This design was run with a modified .lib file in place of the original IHP SG13G2 PDK's. Gate delays, capacitances and power were changed (see the excerpt below), so these are not the results of the original IHP SG13G2. The PDK's .lef, .gds and wire RC files are unchanged.

**config.mk**
```make
export PLATFORM = ihp-sg13g2
export DESIGN_NAME = t5_dec
export DESIGN_NICKNAME = d
export VERILOG_FILES = /design/src/rtl/t5_dec.sv
export SDC_FILE = /design/constraint.sdc
export NUM_CORES = 1
export LEC_CHECK = 0
export ABC_AREA = 1
export BUFFER_PORTS_ARGS = -buffer_cell sg13g2_buf_4
export CORE_MARGIN = 20
export CORE_UTILIZATION = 45
export CTS_CLUSTER_DIAMETER = 200
export DETAILED_ROUTE_END_ITERATION = 10
export GPL_TIMING_DRIVEN = 1
export LIB_FILES = /design/modified/sg13g2_stdcell_typ_1p20V_25C.lib
export MAX_ROUTING_LAYER = Metal4
export PLACE_DENSITY = 0.7
export SLEW_MARGIN = 20
export SYNTH_ARGS = -nofsm -noshare
export SYNTH_HDL_FRONTEND = slang
export SYNTH_SLANG_ARGS = --single-unit
```
**constraint.sdc**
```tcl
create_clock -name sclk -period 1.7 [get_ports sclk]
set_input_delay 0.085 -clock sclk [delete_from_list [all_inputs] [get_ports sclk]]
set_output_delay 0.085 -clock sclk [all_outputs]
set_load 0.05 [all_outputs]
```
**src/rtl/t5_dec.sv**
```systemverilog
// t5_dec: decode stage for the 4-hart barrel RV32I pipeline.
// Registers the fetched word through a one-entry stall buffer.
module t5_dec #(
  parameter int          XLEN = 32,
  parameter logic [31:0] NOP  = 32'h00000013
) (
  input  logic            sclk,
  input  logic            srst,
  input  logic            sena,
  input  logic [XLEN-1:0] fpc,
  input  logic [31:0]     iwb_dat,
  input  logic            iwb_ack,
  output logic [XLEN-1:0] dpc,
  output logic [31:0]     dins,
  output logic [31:0]     dimm,
  output logic [4:0]      drs1,
  output logic [4:0]      drs2,
  output logic [4:0]      drd,
  output logic [4:0]      dop,
  output logic            dwre,
  output logic            dill,
  output logic            dval
);

  localparam logic [4:0] OP_LOAD  = 5'b00000;
  localparam logic [4:0] OP_FENCE = 5'b00011;
  localparam logic [4:0] OP_IMM   = 5'b00100;
  localparam logic [4:0] OP_AUIPC = 5'b00101;
  localparam logic [4:0] OP_STORE = 5'b01000;
  localparam logic [4:0] OP_OP    = 5'b01100;
  localparam logic [4:0] OP_LUI   = 5'b01101;
  localparam logic [4:0] OP_BR    = 5'b11000;
  localparam logic [4:0] OP_JALR  = 5'b11001;
  localparam logic [4:0] OP_JAL   = 5'b11011;
  localparam logic [4:0] OP_SYS   = 5'b11100;

  logic            hold_vld_q, hold_vld_d;
  logic [31:0]     hold_dat_q, hold_dat_d;
  logic [XLEN-1:0] dpc_q, dpc_d;
  logic [31:0]     dins_q, dins_d;
  logic [31:0]     dimm_q, dimm_d;
  logic [4:0]      drs1_q, drs1_d;
  logic [4:0]      drs2_q, drs2_d;
  logic [4:0]      drd_q, drd_d;
  logic [4:0]      dop_q, dop_d;
  logic            dwre_q, dwre_d;
  logic            dill_q, dill_d;
  logic            dval_q, dval_d;

  logic [31:0] src;
  logic        valid;
  logic [4:0]  opc;
  logic [31:0] imm;
  logic        legal;
  logic        wr_op;

  // Pick the word entering decode: live ack, then held word, else bubble.
  always_comb begin
    src   = NOP;
    valid = 1'b0;
    if (iwb_ack) begin
      src   = iwb_dat;
      valid = 1'b1;
    end else if (hold_vld_q) begin
      src   = hold_dat_q;
      valid = 1'b1;
    end
  end

  assign opc = src[6:2];

  // Opcode classification and immediate formation.
  always_comb begin
    imm   = 32'h0;
    legal = 1'b0;
    wr_op = 1'b0;
    unique case (opc)
      OP_LOAD, OP_IMM, OP_JALR: begin
        imm   = {{20{src[31]}}, src[31:20]};
        legal = 1'b1;
        wr_op = 1'b1;
      end
      OP_SYS: begin
        imm   = {{20{src[31]}}, src[31:20]};
        legal = 1'b1;
      end
      OP_STORE: begin
        imm   = {{20{src[31]}}, src[31:25], src[11:7]};
        legal = 1'b1;
      end
      OP_BR: begin
        imm   = {{19{src[31]}}, src[31], src[7],
                 src[30:25], src[11:8], 1'b0};
        legal = 1'b1;
      end
      OP_LUI, OP_AUIPC: begin
        imm   = {src[31:12], 12'h0};
        legal = 1'b1;
        wr_op = 1'b1;
      end
      OP_JAL: begin
        imm   = {{11{src[31]}}, src[31], src[19:12],
                 src[20], src[30:21], 1'b0};
        legal = 1'b1;
        wr_op = 1'b1;
      end
      OP_OP: begin
        legal = 1'b1;
        wr_op = 1'b1;
      end
      OP_FENCE: begin
        legal = 1'b1;
      end
      default: begin
        legal = 1'b0;
      end
    endcase
    if (src[1:0] != 2'b11) legal = 1'b0;
  end

  // Next-state: hold buffer fills only while stalled; outputs move on sena.
  always_comb begin
    hold_vld_d = hold_vld_q;
    hold_dat_d = hold_dat_q;
    dpc_d      = dpc_q;
    dins_d     = dins_q;
    dimm_d     = dimm_q;
    drs1_d     = drs1_q;
    drs2_d     = drs2_q;
    drd_d      = drd_q;
    dop_d      = dop_q;
    dwre_d     = dwre_q;
    dill_d     = dill_q;
    dval_d     = dval_q;
    if (sena) begin
      hold_vld_d = 1'b0;
      dpc_d      = fpc;
      dins_d     = src;
      dimm_d     = imm;
      drs1_d     = src[19:15];
      drs2_d     = src[24:20];
      drd_d      = src[11:7];
      dop_d      = opc;
      dwre_d     = valid & legal & wr_op & (src[11:7] != 5'd0);
      dill_d     = valid & ~legal;
      dval_d     = valid;
    end else if (iwb_ack) begin
      hold_vld_d = 1'b1;
      hold_dat_d = iwb_dat;
    end
  end

  // State registers; reset wins over enable.
  always_ff @(posedge sclk) begin
    if (srst) begin
      hold_vld_q <= 1'b0;
      hold_dat_q <= 32'h0;
      dpc_q      <= '0;
      dins_q     <= NOP;
      dimm_q     <= 32'h0;
      drs1_q     <= 5'd0;
      drs2_q     <= 5'd0;
      drd_q      <= 5'd0;
      dop_q      <= 5'h04;
      dwre_q     <= 1'b0;
      dill_q     <= 1'b0;
      dval_q     <= 1'b0;
    end else begin
      hold_vld_q <= hold_vld_d;
      hold_dat_q <= hold_dat_d;
      dpc_q      <= dpc_d;
      dins_q     <= dins_d;
      dimm_q     <= dimm_d;
      drs1_q     <= drs1_d;
      drs2_q     <= drs2_d;
      drd_q      <= drd_d;
      dop_q      <= dop_d;
      dwre_q     <= dwre_d;
      dill_q     <= dill_d;
      dval_q     <= dval_d;
    end
  end

  assign dpc  = dpc_q;
  assign dins = dins_q;
  assign dimm = dimm_q;
  assign drs1 = drs1_q;
  assign drs2 = drs2_q;
  assign drd  = drd_q;
  assign dop  = dop_q;
  assign dwre = dwre_q;
  assign dill = dill_q;
  assign dval = dval_q;

endmodule

```
**ihp-sg13g2_excerpts/config.mk**
```make
# Excerpt of ihp-sg13g2/config.mk
# A value set with ?= is a default, which the design's own settings replace.
export DONT_USE_CELLS += \
sg13g2_lgcp_1 \
sg13g2_sighold \
sg13g2_slgcp_1 \
sg13g2_dfrbp_2
export IO_PLACER_V ?= Metal2
export IO_PLACER_H ?= Metal3
export CORE_MARGIN ?= 17.5
export PLACE_DENSITY ?= 0.65
export MIN_ROUTING_LAYER    ?= Metal2
export MAX_ROUTING_LAYER    ?= Metal5
```
**ihp-sg13g2_excerpts/tech.lef**
```lef
# Excerpt of ihp-sg13g2/lef/sg13g2_tech.lef
LAYER Metal2
  TYPE ROUTING ;
  DIRECTION VERTICAL ;
  PITCH 0.48 ;
  WIDTH 0.20 ;
END Metal2
LAYER Metal3
  TYPE ROUTING ;
  DIRECTION HORIZONTAL ;
  PITCH 0.42 ;
  WIDTH 0.20 ;
END Metal3
LAYER Metal4
  TYPE ROUTING ;
  DIRECTION VERTICAL ;
  PITCH 0.48 ;
  WIDTH 0.20 ;
END Metal4
LAYER Metal5
  TYPE ROUTING ;
  DIRECTION HORIZONTAL ;
  PITCH 0.42 ;
  WIDTH 0.20 ;
END Metal5
# Excerpt of ihp-sg13g2/lef/sg13g2_stdcell.lef
SITE CoreSite
  CLASS CORE ;
  SIZE 0.48 BY 3.78 ;
END CoreSite
```
**ihp-sg13g2_excerpts/setRC.tcl**
```tcl
# Excerpt of ihp-sg13g2/setRC.tcl
# kohm/um and pF/um, for estimates until the routed wires are extracted.
set_layer_rc -layer Metal2 -resistance 2.53519E-03 -capacitance 1.69121E-04
set_layer_rc -layer Metal3 -resistance 1.54329E-03 -capacitance 1.82832E-04
set_layer_rc -layer Metal4 -resistance 6.31424E-04 -capacitance 1.66454E-04
set_layer_rc -layer Metal5 -resistance 6.84051E-04 -capacitance 8.57431E-05
set_wire_rc -signal -resistance 2.07259E-03 -capacitance 1.73072E-04
set_wire_rc -clock -resistance 2.48603E-03 -capacitance 1.44812E-04
```
**ihp-sg13g2_excerpts/modified/cells.lib**
```liberty
/* modified .lib (not the original values) */
/* Excerpt of the modified library that the flow read. It holds, for a selection of cell families,
   the type with the most total area after synthesis. It also covers part of the worst setup path
   after layout. Some of that path's arcs have their delay table, with only the index points near
   the path's slews and loads. Further tables are examples, with their first few index points only.
   Everything else is left out. */
/* /design/modified/sg13g2_stdcell_typ_1p20V_25C.lib (modified) */
library (sg13g2_stdcell_typ_1p20V_25C) {
  delay_model : table_lookup;
  capacitive_load_unit (1,pf);
  leakage_power_unit : "1pW";
  time_unit : "1ns";
  voltage_unit : "1V";
  input_threshold_pct_fall : 50;
  input_threshold_pct_rise : 50;
  nom_voltage : 1.2;
  output_threshold_pct_fall : 50;
  output_threshold_pct_rise : 50;
  slew_lower_threshold_pct_fall : 20;
  slew_lower_threshold_pct_rise : 20;
  slew_upper_threshold_pct_fall : 80;
  slew_upper_threshold_pct_rise : 80;
  power_lut_template (POWER_7x7ds1) {
    variable_1 : input_transition_time;
    variable_2 : total_output_net_capacitance;
  }
  lu_table_template (TIMING_DELAY_7x7ds1) {
    variable_1 : input_net_transition;
    variable_2 : total_output_net_capacitance;
  }
  power_lut_template (passive_POWER_7x1ds1) {
    variable_1 : input_transition_time;
  }
  cell (sg13g2_a21oi_1) {
    area : 9.072;
    cell_leakage_power : 148.82;
    pin (Y) {
      direction : "output";
      function : "!((A1*A2)+B1)";
      timing () {
        related_pin : "A1";
        timing_sense : negative_unate;
        timing_type : combinational;
        cell_rise (TIMING_DELAY_7x7ds1) {
          index_1 ("0.0186, 0.0966");
          index_2 ("0.001, 0.0234");
          values ( \
            "0.0844384, 0.321665", \
            "0.130766, 0.380092" \
          );
        }
      }
    }
    pin (A1) {
      direction : "input";
      capacitance : 0.00271253;
    }
    pin (A2) {
      direction : "input";
      capacitance : 0.00274454;
    }
    pin (B1) {
      direction : "input";
      capacitance : 0.00259046;
    }
  }
  cell (sg13g2_buf_1) {
    area : 7.2576;
    cell_leakage_power : 193.055;
    pin (X) {
      direction : "output";
      function : "A";
    }
    pin (A) {
      direction : "input";
      capacitance : 0.00172018;
    }
  }
  cell (sg13g2_buf_2) {
    area : 9.072;
    pin (X) {
      direction : "output";
      function : "A";
      timing () {
        related_pin : "A";
        timing_sense : positive_unate;
        timing_type : combinational;
        cell_rise (TIMING_DELAY_7x7ds1) {
          index_1 ("0.0186, 0.0966");
          index_2 ("0.001, 0.0468");
          values ( \
            "0.0717674, 0.161539", \
            "0.119691, 0.210845" \
          );
        }
      }
    }
    pin (A) {
      direction : "input";
      capacitance : 0.00199064;
    }
  }
  cell (sg13g2_buf_8) {
    area : 23.5872;
    pin (X) {
      direction : "output";
      function : "A";
      timing () {
        related_pin : "A";
        timing_sense : positive_unate;
        timing_type : combinational;
        cell_fall (TIMING_DELAY_7x7ds1) {
          index_1 ("0.174, 0.3294, 0.6408");
          index_2 ("0.001, 0.1872");
          values ( \
            "0.159919, 0.248133", \
            "0.205663, 0.300133", \
            "0.268307, 0.374892" \
          );
        }
      }
    }
    pin (A) {
      direction : "input";
      capacitance : 0.00650999;
    }
  }
  cell (sg13g2_dfrbpq_1) {
    area : 48.9888;
    cell_leakage_power : 684.091;
    pin (Q) {
      direction : "output";
      function : "IQ";
    }
    pin (CLK) {
      direction : "input";
      capacitance : 0.00199417;
      internal_power () {
        rise_power (passive_POWER_7x1ds1) {
          index_1 ("0.0186, 0.0966");
          values ( \
            "0.0176749, 0.0170568" \
          );
        }
      }
    }
    pin (D) {
      direction : "input";
      capacitance : 0.00102213;
    }
    pin (RESET_B) {
      direction : "input";
      capacitance : 0.0036624;
    }
    ff (IQ,IQN) {
      clear : "RESET_B'";
      clocked_on : "CLK";
      next_state : "D";
    }
  }
  cell (sg13g2_dfrbpq_2) {
    area : 50.8032;
    pin (Q) {
      direction : "output";
      function : "IQ";
      timing () {
        related_pin : "CLK";
        timing_sense : non_unate;
        timing_type : rising_edge;
        cell_rise (TIMING_DELAY_7x7ds1) {
          index_1 ("0.0186, 0.0966, 0.174");
          index_2 ("0.001, 0.0468");
          values ( \
            "0.246194, 0.35169", \
            "0.301391, 0.406874", \
            "0.339151, 0.44461" \
          );
        }
      }
    }
    pin (CLK) {
      direction : "input";
      capacitance : 0.00200092;
    }
    pin (D) {
      direction : "input";
      capacitance : 0.00102476;
    }
    pin (RESET_B) {
      direction : "input";
      capacitance : 0.00369412;
    }
    ff (IQ,IQN) {
      clear : "RESET_B'";
      clocked_on : "CLK";
      next_state : "D";
    }
  }
  cell (sg13g2_inv_1) {
    area : 5.4432;
    cell_leakage_power : 115.926;
    pin (Y) {
      direction : "output";
      function : "!(A)";
      timing () {
        related_pin : "A";
        timing_sense : negative_unate;
        timing_type : combinational;
        cell_rise (TIMING_DELAY_7x7ds1) {
          index_1 ("0.0186, 0.0966, 0.174");
          index_2 ("0.001, 0.0234");
          values ( \
            "0.0407181, 0.168096", \
            "0.0788701, 0.25221", \
            "0.0979294, 0.318839" \
          );
        }
      }
    }
    pin (A) {
      direction : "input";
      capacitance : 0.00301082;
    }
  }
  cell (sg13g2_nand2_1) {
    area : 7.2576;
    cell_leakage_power : 120.243;
    pin (Y) {
      direction : "output";
      function : "!(A*B)";
      internal_power () {
        related_pin : "B";
        rise_power (POWER_7x7ds1) {
          index_1 ("0.0186, 0.0966, 0.174");
          index_2 ("0.001, 0.0234");
          values ( \
            "0.00187979, 0.00202197", \
            "0.00173278, 0.00189078", \
            "0.00184489, 0.00183136" \
          );
        }
      }
    }
    pin (A) {
      direction : "input";
      capacitance : 0.00216445;
    }
    pin (B) {
      direction : "input";
      capacitance : 0.00223359;
    }
  }
  cell (sg13g2_nand2b_1) {
    area : 9.072;
    pin (Y) {
      direction : "output";
      function : "!(!A_N*B)";
      timing () {
        related_pin : "B";
        timing_sense : negative_unate;
        timing_type : combinational;
        cell_fall (TIMING_DELAY_7x7ds1) {
          index_1 ("0.0186, 0.0966, 0.174");
          index_2 ("0.001, 0.0234");
          values ( \
            "0.0450479, 0.157682", \
            "0.0727912, 0.19988", \
            "0.0897568, 0.236609" \
          );
        }
      }
    }
    pin (A_N) {
      direction : "input";
      capacitance : 0.00168163;
    }
    pin (B) {
      direction : "input";
      capacitance : 0.00226903;
    }
  }
  cell (sg13g2_nor2_1) {
    area : 7.2576;
    cell_leakage_power : 174.969;
    pin (Y) {
      direction : "output";
      function : "!(A+B)";
    }
    pin (A) {
      direction : "input";
      capacitance : 0.00310149;
    }
    pin (B) {
      direction : "input";
      capacitance : 0.00297744;
    }
  }
  cell (sg13g2_nor3_2) {
    area : 16.3296;
    pin (Y) {
      direction : "output";
      function : "!(A+B+C)";
      timing () {
        related_pin : "B";
        timing_sense : negative_unate;
        timing_type : combinational;
        cell_fall (TIMING_DELAY_7x7ds1) {
          index_1 ("0.0186, 0.0966");
          index_2 ("0.001, 0.0468");
          values ( \
            "0.0444535, 0.135155", \
            "0.0906514, 0.215304" \
          );
        }
      }
    }
    pin (A) {
      direction : "input";
      capacitance : 0.00587488;
    }
    pin (B) {
      direction : "input";
      capacitance : 0.00586684;
    }
    pin (C) {
      direction : "input";
      capacitance : 0.00568329;
    }
  }
  cell (sg13g2_o21ai_1) {
    area : 9.072;
    cell_leakage_power : 279.874;
    pin (Y) {
      direction : "output";
      function : "!((A1+A2)*B1)";
      timing () {
        related_pin : "A1";
        timing_sense : negative_unate;
        timing_type : combinational;
        cell_rise (TIMING_DELAY_7x7ds1) {
          index_1 ("0.0186, 0.0966");
          index_2 ("0.001, 0.0234, 0.039");
          values ( \
            "0.100262, 0.33544, 0.496476", \
            "0.143022, 0.384048, 0.545508" \
          );
        }
      }
      internal_power () {
        related_pin : "B1";
        rise_power (POWER_7x7ds1) {
          index_1 ("0.0186, 0.0966");
          index_2 ("0.001, 0.0234, 0.039");
          values ( \
            "0.00177792, 0.00231708, 0.00230907", \
            "0.00161691, 0.00206929, 0.0021102" \
          );
        }
      }
    }
    pin (A1) {
      direction : "input";
      capacitance : 0.00242752;
    }
    pin (A2) {
      direction : "input";
      capacitance : 0.00240523;
    }
    pin (B1) {
      direction : "input";
      capacitance : 0.00231093;
    }
  }
  cell (sg13g2_tiehi) {
    area : 7.2576;
    cell_leakage_power : 100.454;
    pin (L_HI) {
      direction : "output";
      function : "1";
    }
  }
}
```
(results with the modified .lib)
; Yosys cells after proc, flatten, opt, wreduce, memory -nomap -nowiden
; Cells that the tools add are included.
[totals]
in_bits = 68
out_inout_bits = 119
reg_bits = 152
elab_cells = 45
[op_classes]
n_bitwise = 6
eq_ne = 11
n_reduce_logical = 8
n_mux = 8
[ops]
columns = op, n
row1 = $pmux W32 S5, 1
row2 = $mux W32, 2
row3 = $eq A5 B5 Y1 const B, 4
row4 = $eq A5 B4 Y1 const B, 3
row5 = $reduce_or A11 Y1, 1
row6 = $eq A5 B3 Y1 const B, 2
row7 = $reduce_or A7 Y1, 1
row8 = $eq A5 B2 Y1 const B, 1
row9 = $logic_not A5 Y1, 1
row10 = $mux W1, 5
row11 = $reduce_bool A5 Y1, 1
row12 = $and A1 B1 Y1, 4
row13 = $reduce_or A2 Y1, 2
row14 = $reduce_or A4 Y1, 1
row15 = $ne A2 B2 Y1 const B, 1
row16 = $not A1 Y1, 2
row17 = $reduce_and A2 Y1, 1

; Longest topological paths before layout
[logic_depth]
depth_word = 9
depth_mapped = 15

; Worst setup path after synthesis
; No wires, ideal clock.
[synth_timing]
kind = reg-to-reg
start = register hold_vld_q
end = register dimm_q[21] (netlist: dimm[21])
slack_ps = 146
required_time_ps = 1524
period_less_slack_ps = 1554
stages_incl_launch_ff = 15
t_arrival_ps = 1378
path_cell_list = dfrbpq_1 buf_8 nand3_1 nand2_2 inv_4 nand2_1 nand2b_1 nand2_2 inv_4 nand4_1 buf_8 nand2_2 nand2_1 nand2_2 inv_2
[synth_via]
elab_chain_len = 5
elab_cells_between_ends = 14
cone_classes = 8 x eq/ne / 3 x mux / 3 x reduce/logical
[synth_lines]
columns = element, line
row1 = start: declaration, 37  ; logic hold_vld_q, hold_vld_d;
row2 = start signal: assignment, 169  ; hold_vld_q <= hold_vld_d;
row3 = $mux W32 *, 64  ; end else if (hold_vld_q) begin
row4 = $mux W32 *, 61  ; if (iwb_ack) begin
row5 = "$eq A5 B5 Y1, or another cell as far along", 77  ; unique case (opc)
row6 = $reduce_or A4 Y1 (no line) or $reduce_or A2 Y1 (tied branches), --
row7 = $pmux W32 S5 *, 77
row8 = end signal: assignment, 173  ; dimm_q <= dimm_d;
row9 = end: declaration, 41  ; logic [31:0] dimm_q, dimm_d;
; Mark *: on every way between the ends. The rest lies on a longest branch, timed or not.
; A chain may end at the register's enable or synchronous reset.

; Final worst setup path
[layout_timing]
start = register hold_vld_q
end = register dimm_q[30] (netlist: dimm[30])
; Same word-level chain as after synthesis.

; Use of the excerpt's cells after synthesis
[synth_cells_by_type]
columns = cell, n, total_area_um2
row1 = dfrbpq_1, 132, 6466.5
row2 = o21ai_1, 128, 1161.2
row3 = nand2_1, 151, 1095.9
row4 = inv_1, 157, 854.6
row5 = nand2b_1, 60, 544.3
row6 = buf_1, 50, 362.9
row7 = buf_8, 8, 188.7
row8 = a21oi_1, 14, 127.0
row9 = nor2_1, 7, 50.8
row10 = nor3_2, 1, 16.3
row11 = buf_2, 1, 9.1
row12 = tiehi, 1, 7.3
row13 = other types (12), 104, 1081.3
row14 = total, 814, 11965.9

; Worst setup path after layout, arc by arc
; Extracted parasitics: loads include the wires, and delays are computed at the effective capacitance, not at the whole load.
[layout_launch]
kind = reg-to-reg
launch_clk_at_ns = 0.4390
[layout_arcs]
columns = cell, pins, edges, wire_delay_in_ns, input_transition_ns, load_cap_pF, cell_delay_ns, out_arrival_ns
row1 = dfrbpq_2, CLK to Q, rise to rise, 0.0000, 0.0291, 0.0283, 0.3164, 0.7554
row2 = nand3_1, A to Y, rise to fall, 0.0002, 0.1007, 0.0149, 0.1935, 0.9490
row3 = nand2_2, A to Y, fall to rise, 0.0001, 0.1777, 0.0191, 0.1119, 1.0611
row4 = nor3_2, B to Y, rise to fall, 0.0001, 0.0890, 0.0072, 0.1026, 1.1638
row5 = nand2_2, B to Y, fall to rise, 0.0001, 0.0645, 0.0179, 0.0798, 1.2437
row6 = buf_2, A to X, rise to rise, 0.0002, 0.0654, 0.0110, 0.1202, 1.3641
row7 = nand4_1, C to Y, rise to fall, 0.0002, 0.0446, 0.0152, 0.2392, 1.6035
row8 = buf_8, A to X, fall to fall, 0.0002, 0.2327, 0.0443, 0.1978, 1.8016
row9 = nand2_2, A to Y, fall to rise, 0.0006, 0.0503, 0.0296, 0.0895, 1.8916
row10 = nand2b_1, B to Y, rise to fall, 0.0004, 0.0983, 0.0044, 0.0926, 1.9847
[layout_capture]
t_arrival_ns = 1.9847
required_time_ns = 1.9630
slack_ns = -0.0218

(results with the modified .lib)
==> metrics.csv <==
metric,value,unit
power per cell area,689,nW/um^2
n_diodes,0,
number of global-route vias before repair,6564,
LEAKAGE,1040,nW
Routed WL,29300,um
H-tree depth,5,
Yosys reg bits,132,
die area,41200,um^2
clock tree sinks,132,
Residual DRC,0,
startpoint types,flop,
internal power,11.3,mW
DR pass1 iterations,4,
max-fanout violation count,1,
CP max FO,8,
Max-Cap Viols,0,
Metal2 Wirelength,15500,um
logic gate share of total power,8.9,%
Final Hold Violating Endpoints,0,
FF-to-FF setup slack,-0.02,ns
Row Count,42,
CTS tree,done,
Final setup viols,12,
Setup crit end kind,flop,
CP required,1.96,ns
slew margin rel.,86.6,%
# nets final,1373,
GRT Total Usage,13.1,%
setup slack after layout,-0.0218,ns
total vias in the final route,6240,
most frequent CP cell,nand2_2,
first-pass GRT wire length,44800,um
"Seq/Total Area, Yosys",54.0,%
Crit path largest cell delay,0.32,ns
HPWL after DPL,21800,um
insertion delay to the later sink of the worst-skew pair,0.44,ns
die height,203,um
period utilization,101,%
pre-CTS WS,-0.146,ns
Area contributors post-synth,"dfrbpq_1 (54%), o21ai_1 (9.7%), nand2_1 (9.2%), inv_1 (7.1%), nand2b_1 (4.5%)",
total net switching power,1.54,mW
Setup CP Type,reg -> reg,
critical path's slowest cell,dfrbpq_2,
Metal4 usage,0,%
Root Buffer,buf_8,
YS warnings,1,
Metal2 track demand over resource,23.4,%
Placed Area,15700,um^2
tap cells,0,
Antenna Nets Post-Route,0,
syn avg cell area,14.7,um^2
Post-Synthesis Cells,814,
Slew @ Worst Pin,0.337,ns
wire per inst,22.4,um
Final GP Congestion,0.706,
initial antenna violation count,0,
post-layout instance area,18600,um^2
TritonCTS Buffers,49,
deepest clock path buffer count,3,
Most Crowded Layer GR,Metal2,
area share of the largest cell type after synthesis,54.0,%
post-synthesis cell area,12000,um^2
Initial Util,46.3,%
Seq pwr share,55.3,%
routed length on Metal4,653,um
Metal3 Resource Use GR,15.2,%
final count of pins violating max slew,0,
status,"finished, violations left",
f_max,0.581,GHz
vias per cell,4.77,
PortBufs,186,
Clock Power Share,35.8,%
Setup TNS Final,-0.117,ns
Hold Path Class,in -> reg,
Core Box Area,25800,um^2
post-synth top area cell,dfrbpq_1,
Fillers,1217,
width of the die,203,um
failing checks,"max-fanout violations, negative setup slack",
Congestion Overflow GR,0,
Tmin final,1.72,ns
unrepaired setup endpoints after global routing,yes,
share of cells above drive strength 1,23.5,%
Yosys cell types,24,
First DRT Iteration DRCs,332,
WP data arrival,1.98,ns
Clock transition at path regs,0.03,ns
layout overhead on the synthesized area,55.3,%
crit path cell chain,nand3_1 > nand2_2 > nor3_2 > nand2_2 > buf_2 > nand4_1 > buf_8 > nand2_2 > nand2b_1,
I/O pin count,187,
routed wl Metal3,13100,um
worst ir drop on vdd,14100,uV
largest net degree at the start of global routing,17,
Setup Skew,0.00734,ns
switching portion of total power,12.0,%
## worst max-delay path, delay by kind of cell, from the launching register on
family / cells / cell delay (ns)
DFF: 1 / 0.32
and+or+nand+nor: 7 / 0.90
buffers and inverters: 2 / 0.32
## power by group through the flow
| stage | Sequential (mW) | Combinational (mW) | Clock, mW |
|---|---|---|---|
| after floorplan | 7.31 | 0.379 | 0 |
| after global placement | 7.13 | 0.972 | 0 |
| after detailed placement | 7.14 | 0.978 | 0 |
| after CTS | 7.08 | 1.10 | 4.64 |
| after global routing | 7.09 | 1.22 | 4.79 |
| final | 7.08 | 1.14 | 4.59 |
## flip-flops by register name, indices dropped and copies added (netlist names)
name,flops
dimm,32
dill,1
hold_vld_q,1
hold_dat_q,32
dval,1
dwre,1
dpc,32
dins,32
## final timing paths
path | start | endpoint | cells after the start
min | sena | hold_dat_q[0] | 3
max | hold_vld_q | dimm[30] | 9
min reg2reg | dwre | dwre | 2
max reg2reg | hold_vld_q | dimm[30] | 9
## cell usage in the layout (no fill, tap or decap)
cell / Yosys / routed
buf_16: 1 / 16
nand3_1: 56 / 56
inv_1: 157 / 147
tiehi: 1 / 132
a21oi_2: 0 / 1
dfrbpq_1: 132 / 131
o21ai_1: 128 / 128
inv_4: 3 / 3
nand2_1: 151 / 142
nor2b_1: 1 / 1
nor2_2: 1 / 1
dfrbpq_2: 0 / 1
dlygate4sd3_1: 0 / 60
nor3_2: 1 / 1
nand4_1: 3 / 3
a22oi_1: 3 / 3
buf_1: 50 / 110
inv_16: 1 / 1
inv_2: 8 / 18
buf_2: 1 / 12
a21oi_1: 14 / 13
nand2_2: 17 / 26
buf_4: 3 / 189
buf_8: 8 / 38
a21o_1: 7 / 7
nor2_1: 7 / 7
nand2b_1: 60 / 60
## routing by layer
layer	part of all wire, %	up-vias
Metal5	0	-
Metal4	2.2	0
Metal3	45	97
Metal2	53	2702
Metal1	-	3441
## logic make-up after synthesis
kind of cell / synth area share, %
other: 0.0607
buffers and inverters: 13.6
AO/OA/AOI/OAI: 11.8
flip-flops: 54.0
AND/OR/NAND/NOR: 20.5
## final cells by class
| cell class | instances | area, um^2 | share of cell area, % |
|---|---|---|---|
| repair buffers | 372 | 4710 | 25.4 |
| tie cells | 132 | 958 | 5.16 |
| clock buffers | 53 | 1540 | 8.29 |
| inverters | 169 | 998 | 5.37 |
| multi-input cells | 449 | 3900 | 21.0 |
| flip-flops and latches | 132 | 6470 | 34.8 |
## what timing repair did
| item | CTS | global route |
|---|---|---|
| endpoints found under the hold margin | 60 | 0 |
| setup buffers | 4 | 20 |
| pin swaps | 3 | 26 |
| endpoints found under the setup margin | 30 | 37 |
| gates resized for setup | 3 | 33 |
| hold buffers | 60 | 0 |
## cells in the mapped netlist
cell type and number:
inv_1 157, nand2_1 151, dfrbpq_1 132, o21ai_1 128, nand2b_1 60, nand3_1 56, buf_1 50, nand2_2 17
a21oi_1 14, buf_8 8, inv_2 8, a21o_1 7, nor2_1 7, a22oi_1 3, buf_4 3, inv_4 3
nand4_1 3, buf_16 1, buf_2 1, inv_16 1, nor2_2 1, nor2b_1 1, nor3_2 1, tiehi 1
## per-stage QoR
| stage | power, mW | hold WS (ns) | instances | util [%] |
|---|---|---|---|---|
| detailed placement | 8.12 | 0.316 | 1171 | 60.9 |
| CTS | 12.8 | 0.00678 | 1288 | 70.8 |
| floorplan | 7.69 | 0.223 | 945 | - |
| global placement | 8.11 | 0.310 | 1171 | 60.9 |
| finish | 12.8 | 0.0357 | 1307 | 71.9 |
| global route | 13.1 | 0.0303 | 1307 | 71.9 |
No activity file was read; power rests on OpenSTA's default activity.
